Note: the PDK is modified. The flow below ran on IHP SG13G2 with a modified .lib file, in which the cells' delays, pin capacitances and power were randomly rescaled. The results are therefore not those of the original IHP SG13G2. The other PDK files (.lef, .gds, wire RC) are unchanged.

File: src/rtl/ysyx_22050598_trap_ctrl_pkg.sv
// Trap sequencer shared constants: CSR addresses, cause codes,
// mstatus bit positions, exc_type encodings and FSM states.
package ysyx_22050598_trap_ctrl_pkg;

  localparam logic [11:0] CSR_MSTATUS = 12'h300;
  localparam logic [11:0] CSR_MTVEC   = 12'h305;
  localparam logic [11:0] CSR_MEPC    = 12'h341;
  localparam logic [11:0] CSR_MCAUSE  = 12'h342;

  localparam logic [63:0] DEF_CAUSE_ECALL   = 64'hb;
  localparam logic [63:0] DEF_CAUSE_EBREAK  = 64'h3;
  localparam logic [63:0] DEF_CAUSE_ILLEGAL = 64'h2;
  localparam logic [63:0] DEF_CAUSE_MTI     =
    64'h8000_0000_0000_0007;

  localparam int MST_MIE    = 3;
  localparam int MST_MPIE   = 7;
  localparam int MST_MPP_LO = 11;
  localparam int MST_MPP_HI = 12;

  localparam logic [1:0] EXC_ECALL   = 2'b00;
  localparam logic [1:0] EXC_MRET    = 2'b01;
  localparam logic [1:0] EXC_ILLEGAL = 2'b10;
  localparam logic [1:0] EXC_EBREAK  = 2'b11;

  typedef enum logic [2:0] {
    ST_IDLE     = 3'd0,
    ST_W_EPC    = 3'd1,
    ST_W_CAUSE  = 3'd2,
    ST_W_STATUS = 3'd3,
    ST_REDIRECT = 3'd4
  } state_e;

endpackage

File: src/rtl/ysyx_22050598_trap_ctrl.sv
// Trap sequencer between EX and the M-mode CSR file.
// Ports: exc_* request in, commit/irq interrupt inputs, csr_* read values
// in, one CSR write port out, flush pulse, redirect valid/ready, busy.
module ysyx_22050598_trap_ctrl
  import ysyx_22050598_trap_ctrl_pkg::*;
#(
  parameter int XLEN = 64,
  parameter logic [XLEN-1:0] CAUSE_ECALL =
    XLEN'(DEF_CAUSE_ECALL),
  parameter logic [XLEN-1:0] CAUSE_EBREAK =
    XLEN'(DEF_CAUSE_EBREAK),
  parameter logic [XLEN-1:0] CAUSE_ILLEGAL =
    XLEN'(DEF_CAUSE_ILLEGAL),
  parameter logic [XLEN-1:0] CAUSE_MTI =
    XLEN'(DEF_CAUSE_MTI)
) (
  input  logic            clk,
  input  logic            rst,
  input  logic            exc_valid_i,
  input  logic [1:0]      exc_type_i,
  input  logic [XLEN-1:0] exc_pc_i,
  output logic            exc_ready_o,
  input  logic            commit_valid_i,
  input  logic [XLEN-1:0] commit_next_pc_i,
  input  logic            irq_mtip_i,
  input  logic            mie_mtie_i,
  input  logic [XLEN-1:0] csr_mstatus_i,
  input  logic [XLEN-1:0] csr_mtvec_i,
  input  logic [XLEN-1:0] csr_mepc_i,
  output logic            csr_we_o,
  output logic [11:0]     csr_waddr_o,
  output logic [XLEN-1:0] csr_wdata_o,
  output logic            flush_o,
  output logic            redirect_valid_o,
  output logic [XLEN-1:0] redirect_pc_o,
  input  logic            redirect_ready_i,
  output logic            busy_o
);

  state_e          r_state;
  state_e          w_nstate;
  logic            r_is_mret;
  logic [XLEN-1:0] r_epc;
  logic [XLEN-1:0] r_cause;
  logic [XLEN-1:0] r_target;

  logic            w_idle;
  logic            w_take_exc;
  logic            w_take_irq;
  logic            w_accept;
  logic            w_is_mret;
  logic [XLEN-1:0] w_exc_cause;
  logic [XLEN-1:0] w_mst_new;
  logic            w_unused;

  assign w_idle     = (r_state == ST_IDLE);
  assign w_is_mret  = (exc_type_i == EXC_MRET);
  assign w_take_exc = w_idle & exc_valid_i;
  assign w_take_irq = w_idle & irq_mtip_i
                    & mie_mtie_i
                    & csr_mstatus_i[MST_MIE]
                    & commit_valid_i
                    & ~exc_valid_i;
  assign w_accept   = w_take_exc | w_take_irq;

  assign exc_ready_o = w_idle;
  assign busy_o      = ~w_idle;
  assign flush_o     = w_accept & ~rst;

  assign w_unused = &{1'b0, csr_mtvec_i[1:0], r_epc[1:0]};

  always_comb begin
    w_exc_cause = '0;
    unique case (exc_type_i)
      EXC_ECALL:   w_exc_cause = CAUSE_ECALL;
      EXC_ILLEGAL: w_exc_cause = CAUSE_ILLEGAL;
      EXC_EBREAK:  w_exc_cause = CAUSE_EBREAK;
      default:     w_exc_cause = '0;
    endcase
  end

  // mstatus update: trap stacks MIE into MPIE, mret pops it back.
  always_comb begin
    w_mst_new = csr_mstatus_i;
    if (r_is_mret) begin
      w_mst_new[MST_MIE]  = csr_mstatus_i[MST_MPIE];
      w_mst_new[MST_MPIE] = 1'b1;
    end else begin
      w_mst_new[MST_MPIE] = csr_mstatus_i[MST_MIE];
      w_mst_new[MST_MIE]  = 1'b0;
    end
    w_mst_new[MST_MPP_HI:MST_MPP_LO] = 2'b11;
  end

  always_ff @(posedge clk) begin
    if (rst) begin
      r_state   <= ST_IDLE;
      r_is_mret <= 1'b0;
      r_epc     <= '0;
      r_cause   <= '0;
      r_target  <= '0;
    end else begin
      r_state <= w_nstate;
      if (w_accept) begin
        r_is_mret <= w_take_exc & w_is_mret;
        r_epc     <= w_take_exc ? exc_pc_i
                                : commit_next_pc_i;
        r_cause   <= w_take_exc ? w_exc_cause
                                : CAUSE_MTI;
      end
      // Vectored mtvec is treated as direct.
      if (r_state == ST_W_STATUS) begin
        r_target <= r_is_mret ? csr_mepc_i
                  : {csr_mtvec_i[XLEN-1:2], 2'b00};
      end
    end
  end

  always_comb begin
    w_nstate         = r_state;
    csr_we_o         = 1'b0;
    csr_waddr_o      = '0;
    csr_wdata_o      = '0;
    redirect_valid_o = 1'b0;
    redirect_pc_o    = '0;
    unique case (r_state)
      ST_IDLE: begin
        if (w_take_exc) begin
          w_nstate = w_is_mret ? ST_W_STATUS
                               : ST_W_EPC;
        end else if (w_take_irq) begin
          w_nstate = ST_W_EPC;
        end
      end
      ST_W_EPC: begin
        csr_we_o    = 1'b1;
        csr_waddr_o = CSR_MEPC;
        csr_wdata_o = {r_epc[XLEN-1:2], 2'b00};
        w_nstate    = ST_W_CAUSE;
      end
      ST_W_CAUSE: begin
        csr_we_o    = 1'b1;
        csr_waddr_o = CSR_MCAUSE;
        csr_wdata_o = r_cause;
        w_nstate    = ST_W_STATUS;
      end
      ST_W_STATUS: begin
        csr_we_o    = 1'b1;
        csr_waddr_o = CSR_MSTATUS;
        csr_wdata_o = w_mst_new;
        w_nstate    = ST_REDIRECT;
      end
      ST_REDIRECT: begin
        redirect_valid_o = 1'b1;
        redirect_pc_o    = r_target;
        if (redirect_ready_i) w_nstate = ST_IDLE;
      end
      default: w_nstate = ST_IDLE;
    endcase
  end

endmodule

File: config.mk
export PLATFORM = ihp-sg13g2
export DESIGN_NAME = ysyx_22050598_trap_ctrl
export DESIGN_NICKNAME = d
export VERILOG_FILES = /design/src/rtl/ysyx_22050598_trap_ctrl_pkg.sv /design/src/rtl/ysyx_22050598_trap_ctrl.sv
export SDC_FILE = /design/constraint.sdc
export NUM_CORES = 1
export LEC_CHECK = 0
export BUFFER_PORTS_ARGS = -buffer_cell sg13g2_buf_4
export CORE_UTILIZATION = 30
export DETAILED_ROUTE_END_ITERATION = 6
export LIB_FILES = /design/modified/sg13g2_stdcell_typ_1p20V_25C.lib
export PLACE_DENSITY = 0.63
export SYNTH_ARGS = -nofsm -noshare
export SYNTH_HDL_FRONTEND = slang
export SYNTH_SLANG_ARGS = --single-unit
File: constraint.sdc
create_clock -name clk -period 3.91 [get_ports clk]
set_clock_uncertainty 0.15 [all_clocks]
set_input_delay 0.1955 -clock clk [delete_from_list [all_inputs] [get_ports clk]]
set_output_delay 0.1955 -clock clk [all_outputs]
set_load 0.02 [all_outputs]
File: ihp-sg13g2_excerpts/config.mk
# From ihp-sg13g2/config.mk (excerpt)
# The design's config.mk overrides what is set with ?=.
export DONT_USE_CELLS += \
sg13g2_lgcp_1 \
sg13g2_sighold \
sg13g2_slgcp_1 \
sg13g2_dfrbp_2
export CORE_MARGIN ?= 17.5
export PLACE_DENSITY ?= 0.65
export MIN_ROUTING_LAYER    ?= Metal2
export MAX_ROUTING_LAYER    ?= Metal5
File: ihp-sg13g2_excerpts/tech.lef
# From ihp-sg13g2/lef/sg13g2_tech.lef (excerpt)
LAYER Metal1
  TYPE ROUTING ;
  DIRECTION HORIZONTAL ;
  PITCH 0.42 ;
  WIDTH 0.16 ;
END Metal1
LAYER Metal2
  TYPE ROUTING ;
  DIRECTION VERTICAL ;
  PITCH 0.48 ;
  WIDTH 0.20 ;
END Metal2
LAYER Metal3
  TYPE ROUTING ;
  DIRECTION HORIZONTAL ;
  PITCH 0.42 ;
  WIDTH 0.20 ;
END Metal3
LAYER Metal4
  TYPE ROUTING ;
  DIRECTION VERTICAL ;
  PITCH 0.48 ;
  WIDTH 0.20 ;
END Metal4
LAYER Metal5
  TYPE ROUTING ;
  DIRECTION HORIZONTAL ;
  PITCH 0.42 ;
  WIDTH 0.20 ;
END Metal5
# From ihp-sg13g2/lef/sg13g2_stdcell.lef (excerpt)
SITE CoreSite
  CLASS CORE ;
  SIZE 0.48 BY 3.78 ;
END CoreSite
File: ihp-sg13g2_excerpts/setRC.tcl
# From ihp-sg13g2/setRC.tcl (excerpt)
# Resistance in kohm and capacitance in pF, per um of wire. Final timing uses extracted values instead.
set_layer_rc -layer Metal2 -resistance 2.53519E-03 -capacitance 1.69121E-04
set_layer_rc -layer Metal3 -resistance 1.54329E-03 -capacitance 1.82832E-04
set_layer_rc -layer Metal4 -resistance 6.31424E-04 -capacitance 1.66454E-04
set_layer_rc -layer Metal5 -resistance 6.84051E-04 -capacitance 8.57431E-05
set_wire_rc -signal -resistance 2.07259E-03 -capacitance 1.73072E-04
set_wire_rc -clock -resistance 2.48603E-03 -capacitance 1.44812E-04
File: ihp-sg13g2_excerpts/modified/cells.lib
/* Modified .lib (not the original IHP SG13G2 values) */
/* An excerpt, not the whole library; the values are the modified ones that the flow read. It holds,
   for a selection of cell families, the type with the most total area after synthesis (run 1). Some
   cells of the worst setup path after layout (run 1) are included. Some of that path's arcs have
   their delay table, with only the index points near the path's slews and loads. Where several
   tables fit an arc's edges, the slowest sets its delay; tables that set no delay on this path are
   left out. The other tables are samples, cut to their first index points. Everything else is left
   out. */
/* /design/modified/sg13g2_stdcell_typ_1p20V_25C.lib (modified) */
library (sg13g2_stdcell_typ_1p20V_25C) {
  delay_model : table_lookup;
  capacitive_load_unit (1,pf);
  leakage_power_unit : "1pW";
  time_unit : "1ns";
  voltage_unit : "1V";
  input_threshold_pct_fall : 50;
  input_threshold_pct_rise : 50;
  nom_voltage : 1.2;
  output_threshold_pct_fall : 50;
  output_threshold_pct_rise : 50;
  slew_lower_threshold_pct_fall : 20;
  slew_lower_threshold_pct_rise : 20;
  slew_upper_threshold_pct_fall : 80;
  slew_upper_threshold_pct_rise : 80;
  power_lut_template (POWER_7x7ds1) {
    variable_1 : input_transition_time;
    variable_2 : total_output_net_capacitance;
  }
  lu_table_template (TIMING_DELAY_7x7ds1) {
    variable_1 : input_net_transition;
    variable_2 : total_output_net_capacitance;
  }
  power_lut_template (passive_POWER_7x1ds1) {
    variable_1 : input_transition_time;
  }
  cell (sg13g2_a22oi_1) {
    area : 10.8486;
    cell_leakage_power : 179.136;
    pin (Y) {
      direction : "output";
      function : "!((A1*A2)+(B1*B2))";
      max_capacitance : 0.3;
      timing () {
        related_pin : "A1";
        timing_sense : negative_unate;
        timing_type : combinational;
        cell_rise (TIMING_DELAY_7x7ds1) {
          index_1 ("0.0186, 0.0966");
          index_2 ("0.001, 0.0234, 0.039");
          values ( \
            "0.0778684, 0.267192, 0.397067", \
            "0.11812, 0.315153, 0.445565" \
          );
        }
      }
    }
    pin (A1) {
      direction : "input";
      capacitance : 0.00285532;
      rise_capacitance : 0.00283412;
      fall_capacitance : 0.00287652;
    }
    pin (A2) {
      direction : "input";
      capacitance : 0.00284803;
      rise_capacitance : 0.0028953;
      fall_capacitance : 0.00280078;
    }
    pin (B1) {
      direction : "input";
      capacitance : 0.00279484;
      rise_capacitance : 0.00292105;
      fall_capacitance : 0.00266864;
    }
    pin (B2) {
      direction : "input";
      capacitance : 0.00277416;
      rise_capacitance : 0.00283249;
      fall_capacitance : 0.00271584;
    }
  }
  cell (sg13g2_and2_1) {
    area : 9.072;
    cell_leakage_power : 152.747;
    pin (X) {
      direction : "output";
      function : "(A*B)";
      max_capacitance : 0.3;
      timing () {
        related_pin : "A";
        timing_sense : positive_unate;
        timing_type : combinational;
        cell_rise (TIMING_DELAY_7x7ds1) {
          index_1 ("0.0186, 0.0966, 0.174");
          index_2 ("0.001, 0.0234");
          values ( \
            "0.08022, 0.163449", \
            "0.11917, 0.203576", \
            "0.144729, 0.230136" \
          );
        }
      }
    }
    pin (A) {
      direction : "input";
      capacitance : 0.00256799;
      rise_capacitance : 0.00256981;
      fall_capacitance : 0.00256615;
    }
    pin (B) {
      direction : "input";
      capacitance : 0.00256148;
      rise_capacitance : 0.00261539;
      fall_capacitance : 0.00250757;
    }
  }
  cell (sg13g2_buf_1) {
    area : 7.2576;
    pin (X) {
      direction : "output";
      function : "A";
      max_capacitance : 0.3;
      timing () {
        related_pin : "A";
        timing_sense : positive_unate;
        timing_type : combinational;
        cell_rise (TIMING_DELAY_7x7ds1) {
          index_1 ("0.0186, 0.0966, 0.174, 0.3294, 0.6408");
          index_2 ("0.0234, 0.039, 0.0648");
          values ( \
            "0.175279, 0.241514, 0.350845", \
            "0.226827, 0.29317, 0.402329", \
            "0.259584, 0.325801, 0.435144", \
            "0.30811, 0.374203, 0.483051", \
            "0.378492, 0.444018, 0.552728" \
          );
        }
      }
    }
    pin (A) {
      direction : "input";
      capacitance : 0.00242183;
      rise_capacitance : 0.00245322;
      fall_capacitance : 0.00239043;
    }
  }
  cell (sg13g2_buf_8) {
    area : 23.5872;
    cell_leakage_power : 1018.25;
    pin (X) {
      direction : "output";
      function : "A";
      max_capacitance : 2.4;
    }
    pin (A) {
      direction : "input";
      capacitance : 0.00916538;
      rise_capacitance : 0.00931847;
      fall_capacitance : 0.00901231;
    }
  }
  cell (sg13g2_dfrbpq_1) {
    area : 48.9888;
    cell_leakage_power : 638.145;
    pin (Q) {
      direction : "output";
      function : "IQ";
      max_capacitance : 0.3;
      timing () {
        related_pin : "CLK";
        timing_sense : non_unate;
        timing_type : rising_edge;
        cell_rise (TIMING_DELAY_7x7ds1) {
          index_1 ("0.0186, 0.0966");
          index_2 ("0.001, 0.0234");
          values ( \
            "0.204769, 0.290238", \
            "0.253987, 0.34021" \
          );
        }
      }
    }
    pin (CLK) {
      direction : "input";
      capacitance : 0.00265889;
      rise_capacitance : 0.00285058;
      fall_capacitance : 0.00243526;
      internal_power () {
        rise_power (passive_POWER_7x1ds1) {
          index_1 ("0.0186, 0.0966");
          values ( \
            "0.00806416, 0.00778216" \
          );
        }
      }
    }
    pin (D) {
      direction : "input";
      capacitance : 0.00136284;
      rise_capacitance : 0.00135315;
      fall_capacitance : 0.00137253;
    }
    pin (RESET_B) {
      direction : "input";
      capacitance : 0.00488319;
      rise_capacitance : 0.00489273;
      fall_capacitance : 0.00487524;
    }
    ff (IQ,IQN) {
      clear : "RESET_B'";
      clocked_on : "CLK";
      next_state : "D";
    }
  }
  cell (sg13g2_inv_1) {
    area : 5.4432;
    cell_leakage_power : 88.8345;
    pin (Y) {
      direction : "output";
      function : "!(A)";
      max_capacitance : 0.3;
    }
    pin (A) {
      direction : "input";
      capacitance : 0.0030395;
      rise_capacitance : 0.00309435;
      fall_capacitance : 0.00298465;
    }
  }
  cell (sg13g2_inv_8) {
    area : 18.144;
    pin (Y) {
      direction : "output";
      function : "!(A)";
      max_capacitance : 2.4;
      timing () {
        related_pin : "A";
        timing_sense : negative_unate;
        timing_type : combinational;
        cell_fall (TIMING_DELAY_7x7ds1) {
          index_1 ("0.174, 0.3294");
          index_2 ("0.001, 0.1872");
          values ( \
            "0.0654363, 0.256596", \
            "0.0814943, 0.342414" \
          );
        }
      }
    }
    pin (A) {
      direction : "input";
      capacitance : 0.0237977;
      rise_capacitance : 0.0242232;
      fall_capacitance : 0.0233723;
    }
  }
  cell (sg13g2_mux2_1) {
    area : 18.144;
    cell_leakage_power : 268.51;
    pin (X) {
      direction : "output";
      function : "(!S*A0)+(S*A1)";
      max_capacitance : 0.3;
      timing () {
        related_pin : "A0";
        timing_sense : positive_unate;
        timing_type : combinational;
        cell_rise (TIMING_DELAY_7x7ds1) {
          index_1 ("0.0186, 0.0966");
          index_2 ("0.001, 0.0234");
          values ( \
            "0.149304, 0.282764", \
            "0.216419, 0.350508" \
          );
        }
      }
      internal_power () {
        related_pin : "S";
        rise_power (POWER_7x7ds1) {
          index_1 ("0.0186, 0.0966, 0.174");
          index_2 ("0.001, 0.0234");
          values ( \
            "0.0117998, 0.0122946", \
            "0.0116811, 0.0121507", \
            "0.0116405, 0.0120181" \
          );
        }
      }
    }
    pin (A0) {
      direction : "input";
      capacitance : 0.00325324;
      rise_capacitance : 0.00330292;
      fall_capacitance : 0.00320355;
    }
    pin (A1) {
      direction : "input";
      capacitance : 0.00337499;
      rise_capacitance : 0.00342447;
      fall_capacitance : 0.00332551;
    }
    pin (S) {
      direction : "input";
      capacitance : 0.00590886;
      rise_capacitance : 0.00596301;
      fall_capacitance : 0.00585472;
    }
  }
  cell (sg13g2_nand2_1) {
    area : 7.2576;
    cell_leakage_power : 94.2449;
    pin (Y) {
      direction : "output";
      function : "!(A*B)";
      max_capacitance : 0.3;
      timing () {
        related_pin : "A";
        timing_sense : negative_unate;
        timing_type : combinational;
        cell_rise (TIMING_DELAY_7x7ds1) {
          index_1 ("0.0186, 0.0966, 0.174");
          index_2 ("0.001, 0.0234, 0.039");
          values ( \
            "0.0406652, 0.15548, 0.232872", \
            "0.078233, 0.231828, 0.311981", \
            "0.0969809, 0.292321, 0.382047" \
          );
        }
      }
    }
    pin (A) {
      direction : "input";
      capacitance : 0.00239532;
      rise_capacitance : 0.00242994;
      fall_capacitance : 0.0023607;
    }
    pin (B) {
      direction : "input";
      capacitance : 0.00247184;
      rise_capacitance : 0.0025697;
      fall_capacitance : 0.00237397;
    }
  }
  cell (sg13g2_nor2_1) {
    area : 7.2576;
    cell_leakage_power : 128.531;
    pin (Y) {
      direction : "output";
      function : "!(A+B)";
      max_capacitance : 0.3;
      timing () {
        related_pin : "B";
        timing_sense : negative_unate;
        timing_type : combinational;
        cell_fall (TIMING_DELAY_7x7ds1) {
          index_1 ("0.174, 0.3294");
          index_2 ("0.001, 0.0234, 0.039");
          values ( \
            "0.0790882, 0.223528, 0.287373", \
            "0.0998603, 0.298061, 0.380344" \
          );
        }
      }
      internal_power () {
        related_pin : "B";
        rise_power (POWER_7x7ds1) {
          index_1 ("0.0186, 0.0966, 0.174");
          index_2 ("0.001, 0.0234");
          values ( \
            "0.0021685, 0.0025741", \
            "0.00208752, 0.0023282", \
            "0.00223711, 0.00230673" \
          );
        }
      }
    }
    pin (A) {
      direction : "input";
      capacitance : 0.00367922;
      rise_capacitance : 0.00364474;
      fall_capacitance : 0.00371371;
    }
    pin (B) {
      direction : "input";
      capacitance : 0.00353206;
      rise_capacitance : 0.00362125;
      fall_capacitance : 0.00344286;
    }
  }
  cell (sg13g2_o21ai_1) {
    area : 9.072;
    cell_leakage_power : 143.103;
    pin (Y) {
      direction : "output";
      function : "!((A1+A2)*B1)";
      max_capacitance : 0.3;
      timing () {
        related_pin : "B1";
        timing_sense : negative_unate;
        timing_type : combinational;
        when : "(!A1 * A2)";
        cell_rise (TIMING_DELAY_7x7ds1) {
          index_1 ("0.0186, 0.0966");
          index_2 ("0.0234, 0.039, 0.0648");
          values ( \
            "0.168258, 0.252965, 0.392861", \
            "0.238555, 0.325103, 0.465314" \
          );
        }
      }
    }
    pin (A1) {
      direction : "input";
      capacitance : 0.00273096;
      rise_capacitance : 0.00280599;
      fall_capacitance : 0.00265593;
    }
    pin (A2) {
      direction : "input";
      capacitance : 0.00270589;
      rise_capacitance : 0.00285731;
      fall_capacitance : 0.00255446;
    }
    pin (B1) {
      direction : "input";
      capacitance : 0.0025998;
      rise_capacitance : 0.00267269;
      fall_capacitance : 0.00252691;
    }
  }
  cell (sg13g2_or3_1) {
    area : 12.7008;
    cell_leakage_power : 146.308;
    pin (X) {
      direction : "output";
      function : "(A+B+C)";
      max_capacitance : 0.3;
      timing () {
        related_pin : "A";
        timing_sense : positive_unate;
        timing_type : combinational;
        cell_rise (TIMING_DELAY_7x7ds1) {
          index_1 ("0.174, 0.3294");
          index_2 ("0.0234, 0.039, 0.0648");
          values ( \
            "0.263076, 0.319797, 0.413056", \
            "0.319468, 0.375738, 0.468654" \
          );
        }
      }
    }
    pin (A) {
      direction : "input";
      capacitance : 0.00207538;
      rise_capacitance : 0.00208385;
      fall_capacitance : 0.00206693;
    }
    pin (B) {
      direction : "input";
      capacitance : 0.0020221;
      rise_capacitance : 0.0020515;
      fall_capacitance : 0.0019927;
    }
    pin (C) {
      direction : "input";
      capacitance : 0.00192246;
      rise_capacitance : 0.00199951;
      fall_capacitance : 0.00184542;
    }
  }
  cell (sg13g2_tiehi) {
    area : 7.2576;
    cell_leakage_power : 88.8411;
    pin (L_HI) {
      direction : "output";
      function : "1";
    }
  }
  cell (sg13g2_xor2_1) {
    area : 14.5152;
    cell_leakage_power : 249.503;
    pin (X) {
      direction : "output";
      function : "(A^B)";
      max_capacitance : 0.3;
      timing () {
        related_pin : "A";
        timing_sense : non_unate;
        timing_type : combinational;
        cell_rise (TIMING_DELAY_7x7ds1) {
          index_1 ("0.0186, 0.0966");
          index_2 ("0.001, 0.0234");
          values ( \
            "0.0651861, 0.21164", \
            "0.096947, 0.248381" \
          );
        }
      }
    }
    pin (A) {
      direction : "input";
      capacitance : 0.00712413;
      rise_capacitance : 0.00720893;
      fall_capacitance : 0.00703933;
    }
    pin (B) {
      direction : "input";
      capacitance : 0.00636816;
      rise_capacitance : 0.00646879;
      fall_capacitance : 0.00626752;
    }
  }
}
# results with the modified .lib
---- Word level (Yosys, flattened, before mapping) ----
Index checks and enable logic that the tools add are counted.
cells by class
  reductions and logical operators ........ 4
  muxes and demuxes ....................... 16
  equality and inequality tests ........... 9
  bitwise gates (word level) .............. 12
operators by type and width
  cell                count
  $mux 64             4
  $pmux 64 s3         1
  $pmux 10 s3         1
  $pmux 3 s5          1
  $pmux 4 s3          1
  $mux 3              3
  $and 1x1->1         8
  $eq 3x2->1 const B  2
  $eq 2x2->1 const B  2
  $mux 1              4
  $eq 3x1->1 const B  1
  $eq 3x3->1 const B  1
  $logic_not 3->1     1
  $ne 3x1->1 const B  1
  $not 1->1           3
  $reduce_or 3->1     1
  $eq 2x1->1 const B  1
  $logic_not 2->1     1
  $mux 2              1
  $ne 2x2->1 const B  1
  $reduce_and 2->1    1
  $or 1x1->1          1
storage, ports and cells
  output and inout port bits .............. 145
  register bits ........................... 196
  logic and storage cells ................. 46
  input port bits ......................... 329

---- Logic depth before layout (Yosys ltp) ----
Gate-level depths: netlist (run 1).
  depth in word-level cells ............... 9
  depth in mapped cells ................... 10
  mapped depth without buffers ............ 5

---- Worst setup path before layout (run 1) ----
Ideal clock, no wire load.
  path type ............................... flip-flop to output port
  start ................................... register r_state[2]
  end ..................................... output port flush_o
  path slack .............................. 2.017 ns
  arrival ................................. 1.547 ns
  buffers on the path ..................... 5
  cell stages (with the launch flop) ...... 10
  cell sequence ........................... dfrbpq_1 -> buf_8 -> or3_1 -> buf_8 -> inv_8 -> o21ai_1 -> buf_4 -> buf_8 -> buf_8 -> nor2_1
between the ends
  cells in the longest elaborated chain, start to end .. 8
  elaborated cells between the ends (all ways) .. 9
ends and longest elaborated chain
  what                    RTL line                        text
  from (decl)             ysyx_22050598_trap_ctrl.sv:40   state_e r_state;
  from (signal assigned)  ysyx_22050598_trap_ctrl.sv:103  r_state <= w_nstate;
  $logic_not 3->1 *       ysyx_22050598_trap_ctrl.sv:56   assign w_idle = (r_state == ST_IDLE);
  via exc_ready_o         ysyx_22050598_trap_ctrl.sv:22   output logic exc_ready_o,
  $and 1x1->1             ysyx_22050598_trap_ctrl.sv:59   assign w_take_irq = w_idle & irq_mtip_i
  $and 1x1->1             ysyx_22050598_trap_ctrl.sv:60   & mie_mtie_i
  $and 1x1->1             ysyx_22050598_trap_ctrl.sv:61   & csr_mstatus_i[MST_MIE]
  $and 1x1->1             ysyx_22050598_trap_ctrl.sv:62   & commit_valid_i
  $and 1x1->1             ysyx_22050598_trap_ctrl.sv:63   & ~exc_valid_i;
  $or 1x1->1 *            ysyx_22050598_trap_ctrl.sv:64   assign w_accept = w_take_exc | w_take_irq;
  $and 1x1->1 *           ysyx_22050598_trap_ctrl.sv:68   assign flush_o = w_accept & ~rst;
  to (decl)               ysyx_22050598_trap_ctrl.sv:33   output logic flush_o,
The timed path passes the listed nets; every way through them passes the cells marked *.

---- Worst setup path after layout (run 1) ----
  start ................................... register r_state[2]
  end ..................................... output port flush_o
between the ends
  cells in the longest elaborated chain, start to end .. 8
  elaborated cells between the ends (all ways) .. 9
ends and longest elaborated chain
  what               RTL line
  $logic_not 3->1 *  ysyx_22050598_trap_ctrl.sv:56
  $and 1x1->1        ysyx_22050598_trap_ctrl.sv:59
  $and 1x1->1        ysyx_22050598_trap_ctrl.sv:60
  $and 1x1->1        ysyx_22050598_trap_ctrl.sv:61
  $and 1x1->1        ysyx_22050598_trap_ctrl.sv:62
  $and 1x1->1        ysyx_22050598_trap_ctrl.sv:63
  $or 1x1->1 *       ysyx_22050598_trap_ctrl.sv:64
  $and 1x1->1 *      ysyx_22050598_trap_ctrl.sv:68
Every way passes the cells marked *; elsewhere a longest branch is shown, timed or not.

---- Use of the excerpt's cells after synthesis (run 1) ----
cells by type
  library cell      count  area (sq um)
  dfrbpq_1          134    6,564.5
  mux2_1            123    2,231.7
  nor2_1            258    1,872.5
  a22oi_1           65     705.2
  and2_1            69     626.0
  buf_8             19     448.2
  inv_1             64     348.4
  buf_1             37     268.5
  o21ai_1           8      72.6
  nand2_1           8      58.1
  inv_8             1      18.1
  xor2_1            1      14.5
  or3_1             1      12.7
  tiehi             1      7.3
  other types (14)  186    1,752.7
  total             975    15,000.8

---- Slew, load and delay along the final worst setup path (run 1) ----
Extracted parasitics: loads include the wires, and delays are computed at the effective capacitance, not at the whole load.
start of the path
  path type ............................... flip-flop to output port
  launch clock arrival .................... 0.6142 ns
arcs
  library cell  pins      edges         input wire delay (ns)  slew at the input (ns)  load capacitance (pF)  arc delay (ns)  output arrival (ns)
  dfrbpq_1      CLK to Q  rise to rise  0.0000                 0.0424                  0.0098                 0.2533          0.8675
  buf_1         A to X    rise to rise  0.0000                 0.0644                  0.0474                 0.3065          1.1741
  or3_1         A to X    rise to rise  0.0011                 0.3005                  0.0454                 0.3881          1.5633
  inv_8         A to Y    rise to fall  0.0004                 0.2466                  0.0342                 0.1126          1.6763
  o21ai_1       B1 to Y   fall to rise  0.0002                 0.0839                  0.0374                 0.3045          1.9810
  buf_1         A to X    rise to rise  0.0004                 0.6305                  0.0282                 0.3961          2.3774
  buf_1         A to X    rise to rise  0.0003                 0.1901                  0.0362                 0.3187          2.6964
  nor2_1        B to Y    rise to fall  0.0007                 0.2336                  0.0053                 0.1184          2.8156
  buf_4         A to X    fall to fall  0.0000                 0.1018                  0.0257                 0.1806          2.9962
at the end point
  arrival ................................. 2.9967 ns
  data required time ...................... 3.5645 ns
  path slack .............................. 0.5678 ns

# results with the modified .lib
==> results.txt, run 1 <==
----------------------------------------------------
[Cells and area]
  Fraction of final layout cells with drive strength greater than 1 ... 0.279
  Count of antenna diodes in the layout ... 0
  Area Growth Syn to Fin ... 84.9%
  Final layout net count ... ~2200
  Fin util ... 0.567
  Total non-filler cell area in the finished layout ... about 28000 um2

[Floorplan]
  I/O pin cnt ... 474
  Tap cell count ... 0
  Vert. Die Dim ... between 200 and 300 um
  Area of the placeable core ... a little under 50000 um2
  DIE AREA ... about 67000 um2
  Effective utilization at floorplan ... 0.307
  Number of core rows ... 58
  Horiz. Die Dim ... approximately 260 um

[Outcome]
  Violations in the final reports ... fanout limit
  Outcome ... finished, violations left

[Pwr]
  Net switching power ... between 0.0009 and 0.001 W
  Part of the total power dissipated in sequential elements ... 0.387
  Logic pwr share ... 0.213
  Cell-internal power ... slightly below 0.003 W
  Worst IR drop on VDD ... around 0.0035 V
  Leakage ... around 2400 nW
  Share of total power in the clock network ... 0.400
  Net switching share of the total power ... 0.236
  Total power density per cell area ... approximately 140 nW/um2

[Timing]
  Max-fanout violation count ... 1
  Final number of hold-violating endpoints ... 0
  Worst rel slew slack ... 0.749
  Post-route clock period utilization ... 0.855
  Setup TNS ... 0 ns
  Finish-stage setup viols ... 0
  Worst slew pin tran ... 0.630 ns
  Max-slew violation count ... 0
  Min Tclk post-route ... around 3.3 ns
  F_max ... 299 MHz
  Unrepaired setup endpoints after global routing ... false

[Worst setup path]
  Worst-path fanout max ... 8
  Source of the worst register-to-register timing path ... r_is_mret
  Category of the worst setup path capture point ... output pin
  Critical path class ... flip-flop to output pin
  Required time of the worst setup path ... roughly 3.6 ns
  Category of the worst setup path launch point ... flip-flop
  Crit path launch ... r_state[2]
  Worst reg-to-reg path cell count ... 6
  Arrival time reported for the critical path endpoint ... roughly 3.0 ns

[Hold path]
  Hold Path Stages ... 4
  Startpoint of the tightest hold check path ... exc_pc_i[50]
  Path class of the lowest-slack min-delay path ... primary input to flip-flop

[Placement]
  Cell area after placement ... about 22000 um2
  HPWL after detailed placement ... around 40 mm
  Number of buffers added on ports ... ~460
  Gp weighted congestion ... roughly 0.59

[Clock network]
  Clock latency on the worst-skew pair ... about 0.61 ns
  # H-tree levels ... 5
  Number of buffers between clock root and the deepest sink ... 3
  Post-cts sizing count ... 0
  Clock tree root driver cell ... buf_8
  Clock buffers created by TritonCTS ... 49
  Clock slew at reported path FFs ... about 0.04 ns
  CTS Sinks ... 134
  CTS tree ... done

[GRT]
  Global-route wire length before repair ... 75.1 mm
  Via count of the first global-routing pass ... slightly above 10000
  Largest net degree at the start of global routing ... 17
  Overall track demand over capacity in global routing ... 0.0981
  Grt ovf ... 0
  Initial antenna violation count ... 0

[Synth]
  Cell with the most instances after synthesis ... nor2_1
  Synth top cells by count ... nor2_1, dfrbpq_1, nor3_1
  Yosys synthesis warning count ... 1
  Synth cell types ... 28
  Top cell type by total area after synthesis ... dfrbpq_1
  Synthesized instance count ... a little under 1000
  Proportion of netlist area held by the largest area contributor ... 0.438
  Top post-synthesis cells by area ... dfrbpq_1, mux2_1, nor2_1
  Portion of the post-synthesis area used by sequential elements ... 0.438
  Count of state elements after synthesis ... around 130
  Synth Flop Type ... dfrbpq_1
  Post-Synthesis Cell Area ... between 15000 and 20000 um2
  Mean cell area of the mapped netlist ... 15.4 um2

[Routing]
  Routed via count divided by cell count ... just under 5
  Pre-Repair DR Iteration Count ... 4
  Starting DRT DRC Count ... between 400 and 500
  Routed via count ... ~9400
  DR WL/cell ... between 20 and 30 um
  Remaining antenna violation count ... 0
  Total Wirelength ... roughly 50 mm
  Drt drc ... 0

[Flow run]
  Number of max-capacitance violations reported ... 0

----------------------------------------------------
==> layer usage <==
layer / track usage / vias up / routed length, um / share of wire
Metal5: 0 / - / 0 / 0
Metal4: 0.000388 / 0 / 864 / 0.017
Metal3: 0.142 / 131 / 20100 / 0.39
Metal2: 0.262 / 4221 / 30000 / 0.59
Metal1: - / 5004 / - / -
==> worst paths after layout <==
path	end	slack (ns)
min reg2reg	r_cause[2]	0.29
max reg2reg	r_target[10]	1.01
min	r_epc[50]	0.02
max	flush_o	0.57
==> cell families (layout without fill, tap and decap cells) <==
group | Yosys count | in the layout | share of synthesized area
muxes | 123 | 123 | 0.149
AOI/OAI and AO/OA | 80 | 80 | 0.0564
buffers and inverters | 160 | 928 | 0.0987
xor gates and xnor gates | 1 | 1 | 0.000968
other | 2 | 141 | 0.000968
and+or+nand+nor | 475 | 475 | 0.257
DFF | 134 | 134 | 0.438
==> worst max-delay path, stage by stage, from the launching register on <==
cell and delay [ns]:
dfrbpq_1 0.25, buf_1 0.31, or3_1 0.39, inv_8 0.11, o21ai_1 0.30, buf_1 0.40
buf_1 0.32, nor2_1 0.12, buf_4 0.18
==> power groups by stage <==
stage / Combinational (W) / Clock, W / Sequential, W
floorplan: 0.000409 / 0 / 0.00150
global placement: 0.000667 / 0 / 0.00152
detailed placement: 0.000677 / 0 / 0.00152
CTS: 0.000817 / 0.00159 / 0.00151
global route: 0.000898 / 0.00166 / 0.00151
finish: 0.000829 / 0.00156 / 0.00150
==> registers in the layout (all words and copies together) (netlist names) <==
name       flops
r_cause        4
r_target      64
r_is_mret      1
r_state        3
r_epc         62
==> what timing repair did <==
action,CTS,global route
setup endpoints to repair,0,0
endpoints found under the hold margin,118,4
hold buffers,222,6
setup buffers,0,0
==> placed cells by master, fill, tap and decap left out <==
| cell type | instances |
|---|---|
| a21oi_1 | 6 |
| a221oi_1 | 1 |
| a22oi_1 | 65 |
| and2_1 | 69 |
| and4_1 | 1 |
| buf_1 | 112 |
| buf_16 | 16 |
| buf_2 | 15 |
| buf_4 | 459 |
| buf_8 | 33 |
| dfrbpq_1 | 134 |
| dlygate4sd3_1 | 228 |
| inv_1 | 64 |
| inv_8 | 1 |
| mux2_1 | 123 |
| nand2_1 | 8 |
| nand2b_1 | 4 |
| nand3_1 | 3 |
| nand3b_1 | 1 |
| nand4_1 | 1 |
| nor2_1 | 258 |
| nor2b_2 | 1 |
| nor3_1 | 125 |
| nor4_1 | 2 |
| o21ai_1 | 8 |
| or2_1 | 1 |
| or3_1 | 1 |
| tiehi | 134 |
| tielo | 7 |
| xor2_1 | 1 |
==> final cells by class <==
cell class | instances | area (um2)
Tie cell | 141 | 1020
Inverter | 65 | 367
Multi-Input combinational cell | 679 | 6940
Fill cell | 2635 | 21200
Clock buffer | 55 | 1560
Timing Repair Buffer | 808 | 11300
Sequential cell | 134 | 6560
==> metrics by stage <==
| stage | instances | hold slack (ns) | total power [W] | setup WS, ns |
|---|---|---|---|---|
| after global routing | 1882 | 0.00665 | 0.00407 | 0.311 |
| after global placement | 1599 | 0.265 | 0.00219 | 1.09 |
| after floorplan | 1114 | 0.235 | 0.00191 | 2.02 |
| final | 1882 | 0.0227 | 0.00389 | 0.568 |
| after CTS | 1876 | 0.000990 | 0.00391 | 0.525 |
| after detailed placement | 1599 | 0.275 | 0.00220 | 1.11 |
Note: power is estimated with default switching activity, not from simulation.
==> run 2, diff against run 1 <==
- CORE_ASPECT_RATIO: unset -> 1.25
# results with the modified .lib
==> run 2 against run 1 <==
The flow still finishes with violations (fanout limit). Sequential power hardly changed. Non-clock buffer count increased by 11. Hold slack better by 0.0040 ns. Largest power group unchanged. First-iteration DRC count down 3.0%.
==> results.txt, run 2 (synthesis results as in run 1) <==
----------------------------------------------------
[Pwr]
  Share of total power in the clock network ... 0.399
  Cell-internal power ... 0.00298 W
  Net switching share of the total power ... 0.236
  Part of the total power dissipated in sequential elements ... 0.386
  Net switching power ... between 0.0009 and 0.001 W
  Worst IR drop on VDD ... between 0.003 and 0.004 V
  Total power density per cell area ... approximately 140 nW/um2
  Logic pwr share ... 0.215
  Leakage ... 2410 nW

[Outcome]
  Violations in the final reports ... fanout limit
  Outcome ... finished, violations left

[Worst setup path]
  Arrival time reported for the critical path endpoint ... between 3 and 4 ns
  Worst reg-to-reg path cell count ... 6
  CP peak stage delay ... approximately 0.35 ns
  Required time of the worst setup path ... 3.56 ns
  Crit path cell chain ... buf_1 > nor2b_2 > and2_1 > buf_1 > buf_1 > buf_1 > a22oi_1 > inv_1 > buf_4
  Register-to-register setup slack ... between 0.9 and 1 ns
  Critical-path top delay cell ... buf_1
  Crit. path cell count ... 9
  Worst-path fanout max ... 8
  Category of cells accounting for the largest share of critical-path delay ... buffers and inverters
  Source of the worst register-to-register timing path ... r_is_mret
  Critical path class ... flip-flop to output pin
  Critical path buffers and inverters ... 6
  Cell occurring most often along the worst timing path ... buf_1
  Capture point of the worst reg-to-reg path ... r_target[48]
  Category of the worst setup path capture point ... output pin
  Category of the worst setup path launch point ... flip-flop

[Clock network]
  CTS Sinks ... 134
  Clock latency on the worst-skew pair ... 0.61 ns
  Clock buffers created by TritonCTS ... 49
  CTS tree ... done
  Clock tree root driver cell ... buf_8
  # H-tree levels ... 5
  Setup fix buffers added after clock tree synthesis ... 0
  Clock slew at reported path FFs ... ~0.040 ns
  Number of buffers between clock root and the deepest sink ... 3

[Routing]
  Drt drc ... 0
  Routed via count divided by cell count ... 5.01
  Pre-Repair DR Iteration Count ... 4
  DR WL/cell ... between 20 and 30 um
  Remaining antenna violation count ... 0
  Routed via count ... between 9000 and 10000
  Total Wirelength ... roughly 52 mm
  Starting DRT DRC Count ... 419

[Cells and area]
  Commonest non-fill, non-tap cell in the layout ... buf_4
  Register with the highest flop count ... r_target
  Count of antenna diodes in the layout ... 0
  Area Growth Syn to Fin ... 86.4%
  Fraction of final layout cells with drive strength greater than 1 ... 0.275
  Largest register FFs ... 64
  Largest registers ... r_target x64, r_epc x62, r_cause x4
  Fin util ... 0.570
  Leading cell types in the layout, fill and taps excluded ... buf_4, nor2_1, dlygate4sd3_1, dfrbpq_1, tiehi
  Final-layout fill cell count ... about 2600
  Final layout net count ... ~2200

[Placement]
  Gp weighted congestion ... 0.618
  Number of buffers added on ports ... ~460
  HPWL after detailed placement ... 39.4 mm

[Timing]
  Worst rel slew slack ... 0.682
  Post-route clock period utilization ... 0.916
  Unrepaired setup endpoints after global routing ... false
  Worst slew pin tran ... 0.799 ns
  Finish-stage setup viols ... 0
  Max-slew violation count ... 0
  Setup TNS ... 0 ns
  Final number of hold-violating endpoints ... 0
  Min Tclk post-route ... about 3.6 ns
  F_max ... around 280 MHz
  Max-fanout violation count ... 1

[Floorplan]
  I/O pin cnt ... 474
  Effective utilization at floorplan ... 0.306
  Vert. Die Dim ... approximately 290 um
  Number of core rows ... 65
  Tap cell count ... 0
  DIE AREA ... between 60000 and 70000 um2
  Area of the placeable core ... ~49000 um2
  Horiz. Die Dim ... roughly 240 um

[GRT]
  Global-route wire length before repair ... between 70 and 80 mm
  Largest net degree at the start of global routing ... 17
  Overall track demand over capacity in global routing ... 0.100
  Initial antenna violation count ... 0
  Grt ovf ... 0
  Via count of the first global-routing pass ... roughly 10000

[Hold path]
  Startpoint of the tightest hold check path ... csr_mtvec_i[24]
  Hold Path Stages ... 4
  End point of the most critical hold path ... r_target[24]
  Path class of the lowest-slack min-delay path ... primary input to flip-flop

[Flow run]
  Number of max-capacitance violations reported ... 0

----------------------------------------------------
## run 2: tightest hold or removal path, stage by stage
cell	delay, ns
buf_4	0.09
mux2_1	0.24
nor2_1	0.12
nor3_1	0.09
## run 2: final cells by class
class,count,area (um2),share of cell area
multi-input combinational,679,6940,0.248
sequential,134,6560,0.235
clock buffer,55,1560,0.0557
inverter,65,367,0.0131
timing repair buffer,819,11500,0.412
tie,141,1020,0.0366
## run 2: power by group through the flow
stage	clock [W]	sequential [W]	combinational (W)
4_1_cts	0.00158	0.00151	0.000827
3_3_place_gp	0	0.00152	0.000666
5_1_grt	0.00166	0.00152	0.000911
3_5_place_dp	0	0.00152	0.000671
2_1_floorplan	0	0.00150	0.000409
6_report	0.00156	0.00151	0.000839
## run 2: worst max path at each step
stage                     slack, ns              end        from
after floorplan                2.02          flush_o  r_state[2]
after global placement         0.97  csr_wdata_o[61]  r_state[0]
after detailed placement       0.90  csr_wdata_o[61]  r_state[0]
after CTS                      0.21  csr_wdata_o[61]  r_state[0]
after global routing           0.03   csr_wdata_o[5]  r_state[0]
final                          0.33   csr_wdata_o[5]  r_state[0]
## run 2: what timing repair did
action	4_1_cts	5_1_grt
setup endpoints to repair	0	6
resized for setup	0	1
hold buffers	245	0
hold endpoints to repair	127	0
## run 2: through the flow
stage,instance area [um2],total power [W],std cells,worst slack [ns],hold slack [ns]
after global routing,28000,0.00408,1893,0.0282,0.00787
after global placement,22400,0.00219,1593,0.971,0.268
after floorplan,16000,0.00191,1114,2.02,0.235
after CTS,28000,0.00392,1893,0.208,0.00127
final,28000,0.00390,1893,0.327,0.0267
after detailed placement,22400,0.00219,1593,0.896,0.270
## run 2: layer usage
layer   vias up  wire length (um)  GRT usage
Metal1     5015                 -          -
Metal2     4342             26500      0.238
Metal3      129             24000      0.165
Metal4        0              1020    0.00380
Metal5        -                 0          0
==> run 3, diff against run 2 <==
- CORE_ASPECT_RATIO: 1.25 -> unset
- REMOVE_ABC_BUFFERS: unset -> 1
- TNS_END_PERCENT: unset -> 100
# results with the modified .lib
==> run 3 against run 2 <==
The run still ends with fanout limit unresolved. Non-clock buffer count shrank 7. Sequential share of layout area grew 0.18 points. Final cell count decreased by 0.37%. Routed wire length increased by 1.1%. Critical endpoint is now r_epc[31]. First-iteration DRC count increased by 18%. Highest routed layer unchanged. Flip-flop and latch count stayed put. Register-to-register slack worse by 0.31 ns. Global-route usage is essentially flat. Clock power hardly changed. Combinational power decreased by 1%. Critical path depth stayed put.
==> results.txt, run 3 (synthesis results as in run 1) <==
----------------------------------------------------
[Outcome]
  Outcome ... finished, violations left
  Violations in the final reports ... fanout limit

[Clock network]
  CTS tree ... done
  Clock slew at reported path FFs ... about 0.04 ns
  Clock tree root driver cell ... buf_8
  # H-tree levels ... 5
  Number of buffers between clock root and the deepest sink ... 3
  Clock buffers created by TritonCTS ... 49
  CTS Sinks ... between 100 and 150
  Setup fix buffers added after clock tree synthesis ... 0
  Clock latency on the worst-skew pair ... approximately 0.6 ns

[Timing]
  Min Tclk post-route ... about 3.3 ns
  Final number of hold-violating endpoints ... 0
  Max-slew violation count ... 0
  Finish-stage setup viols ... 0
  Post-route clock period utilization ... 0.839
  Worst rel slew slack ... 0.736
  F_max ... between 300 and 400 MHz
  Post-Route Hold Slack ... 0.00845 ns
  Worst slew pin tran ... between 0.6 and 0.7 ns
  Unrepaired setup endpoints after global routing ... false
  Max-fanout violation count ... 1

[Placement]
  Number of placed instances with taps included ... 1605
  Number of buffers added on ports ... around 460
  HPWL after detailed placement ... a little over 40 mm
  Cell area after placement ... ~23000 um2
  Gp weighted congestion ... 0.593

[Cells and area]
  Leading cell types in the layout, fill and taps excluded ... buf_4, nor2_1, dlygate4sd3_1, dfrbpq_1, tiehi
  Final layout net count ... between 2000 and 2500
  Total non-filler cell area in the finished layout ... 27800 um2
  Fraction of final layout cells with drive strength greater than 1 ... 0.278
  Largest registers ... r_target x64, r_epc x62, r_cause x4
  Largest register FFs ... 64
  Final-layout fill cell count ... between 2000 and 3000
  Count of antenna diodes in the layout ... 0
  Commonest non-fill, non-tap cell in the layout ... buf_4
  Area Growth Syn to Fin ... 85.0%
  Register with the highest flop count ... r_target
  Final Instance Count excl. Fillers ... 1886

[Floorplan]
  I/O pin cnt ... 474
  Vert. Die Dim ... ~260 um
  Area of the placeable core ... between 40000 and 50000 um2
  Effective utilization at floorplan ... 0.307
  DIE AREA ... between 60000 and 70000 um2
  Number of core rows ... a little under 60
  Tap cell count ... 0
  Horiz. Die Dim ... ~260 um

[Routing]
  Drt drc ... 0
  Starting DRT DRC Count ... around 500
  Remaining antenna violation count ... 0
  Routed via count ... approximately 9400
  Total Wirelength ... 52.1 mm
  Routed via count divided by cell count ... approximately 5
  Pre-Repair DR Iteration Count ... 4
  DR WL/cell ... 27.6 um

[Worst setup path]
  Required time of the worst setup path ... 4.22 ns
  Source of the worst register-to-register timing path ... r_state[2]
  Crit path launch ... r_state[2]
  CP peak stage delay ... slightly above 0.6 ns
  Category of the worst setup path capture point ... flip-flop
  Crit path cell chain ... buf_1 > or3_1 > inv_8 > o21ai_1 > buf_1 > buf_1 > nor2_1 > nor3_1 > dlygate4sd3_1
  Cell occurring most often along the worst timing path ... buf_1
  Capture point of the worst reg-to-reg path ... r_epc[31]
  Crit. path cell count ... 9
  Arrival time reported for the critical path endpoint ... 3.59 ns
  Critical path buffers and inverters ... 5
  Category of the worst setup path launch point ... flip-flop
  End point of the critical path ... r_epc[31]
  Worst reg-to-reg path cell count ... 9
  Critical path class ... flip-flop to flip-flop
  Critical-path top delay cell ... dlygate4sd3_1
  Register-to-register setup slack ... 0.63 ns
  Worst-path fanout max ... 8
  Category of cells accounting for the largest share of critical-path delay ... buffers and inverters

[GRT]
  Grt ovf ... 0
  Overall track demand over capacity in global routing ... 0.100
  Via count of the first global-routing pass ... 10200
  Largest net degree at the start of global routing ... 17
  Global-route wire length before repair ... between 70 and 80 mm
  Initial antenna violation count ... 0

[Hold path]
  Path class of the lowest-slack min-delay path ... primary input to flip-flop

[Pwr]
  Worst IR drop on VDD ... 0.00209 V
  Part of the total power dissipated in sequential elements ... 0.386
  Leakage ... approximately 2400 nW
  Total power density per cell area ... around 140 nW/um2
  Net switching power ... slightly above 0.0009 W
  Net switching share of the total power ... 0.238
  Share of total power in the clock network ... 0.402
  Cell-internal power ... slightly below 0.003 W
  Logic pwr share ... 0.213

[Flow run]
  Number of max-capacitance violations reported ... 0

----------------------------------------------------
-- run 3: cell types whose count changed in the layout (fill, tap and decap cells not counted) --
cell | previous run | this run
buf_2 | 11 | 14
dlygate4sd3_1 | 245 | 226
buf_1 | 110 | 119
-- run 3: worst min path at each step --
stage | startpoint | end | slack (ns) | depth (start not counted)
6_report | csr_mepc_i[27] | r_target[27] | 0.008 | 4
3_5_place_dp | r_target[0] | r_target[0] | 0.27 | 2
3_3_place_gp | r_target[0] | r_target[0] | 0.26 | 2
5_1_grt | csr_mtvec_i[16] | r_target[16] | 0.004 | 4
2_1_floorplan | rst | r_state[2] | 0.12 | 1
4_1_cts | commit_next_pc_i[63] | r_epc[63] | 0.0009 | 4
-- run 3: layout make-up --
class,instances,area (um2),share of cell area
repair buffers,812,11300,0.407
multi-input cells,679,6940,0.250
flip-flops and latches,134,6560,0.237
clock buffers,55,1560,0.0562
tie cells,141,1020,0.0369
inverters,65,367,0.0132
-- run 3: per-layer routing --
metal / up-vias / global-route usage / wire (um)
Metal1: 5016 / - / -
Metal2: 4257 / 0.254 / 28600
Metal3: 142 / 0.155 / 22200
Metal4: 0 / 0.00304 / 1400
Metal5: - / 0 / 0
-- run 3: timing repair --
action,in CTS,in global routing
hold buffers,224,2
gates resized for setup,0,0
endpoints found under the hold margin,117,1
-- run 3: through the flow --
step	setup slack, ns	TNS (ns)	power, W	util
2_1_floorplan	-0.335	-7.98	0.00190	-
3_3_place_gp	1.06	0	0.00219	0.460
3_5_place_dp	0.931	0	0.00220	0.460
4_1_cts	0.556	0	0.00393	0.567
5_1_grt	0.272	0	0.00409	0.567
6_report	0.628	0	0.00391	0.567
-- run 3: worst register-to-register path, stage delays in order (launching register included) --
cell and delay (ns):
dfrbpq_1 0.27, buf_1 0.28, or3_1 0.38, inv_8 0.12, o21ai_1 0.24, buf_1 0.42, buf_1 0.39, nor2_1 0.15
nor3_1 0.14, dlygate4sd3_1 0.61
-- run 3: power by group through the flow --
stage | sequential [W] | combinational (W) | clock (W)
2_1_floorplan | 0.00151 | 0.000392 | 0
3_3_place_gp | 0.00152 | 0.000672 | 0
3_5_place_dp | 0.00152 | 0.000680 | 0
4_1_cts | 0.00151 | 0.000823 | 0.00160
5_1_grt | 0.00151 | 0.000902 | 0.00167
6_report | 0.00151 | 0.000830 | 0.00157
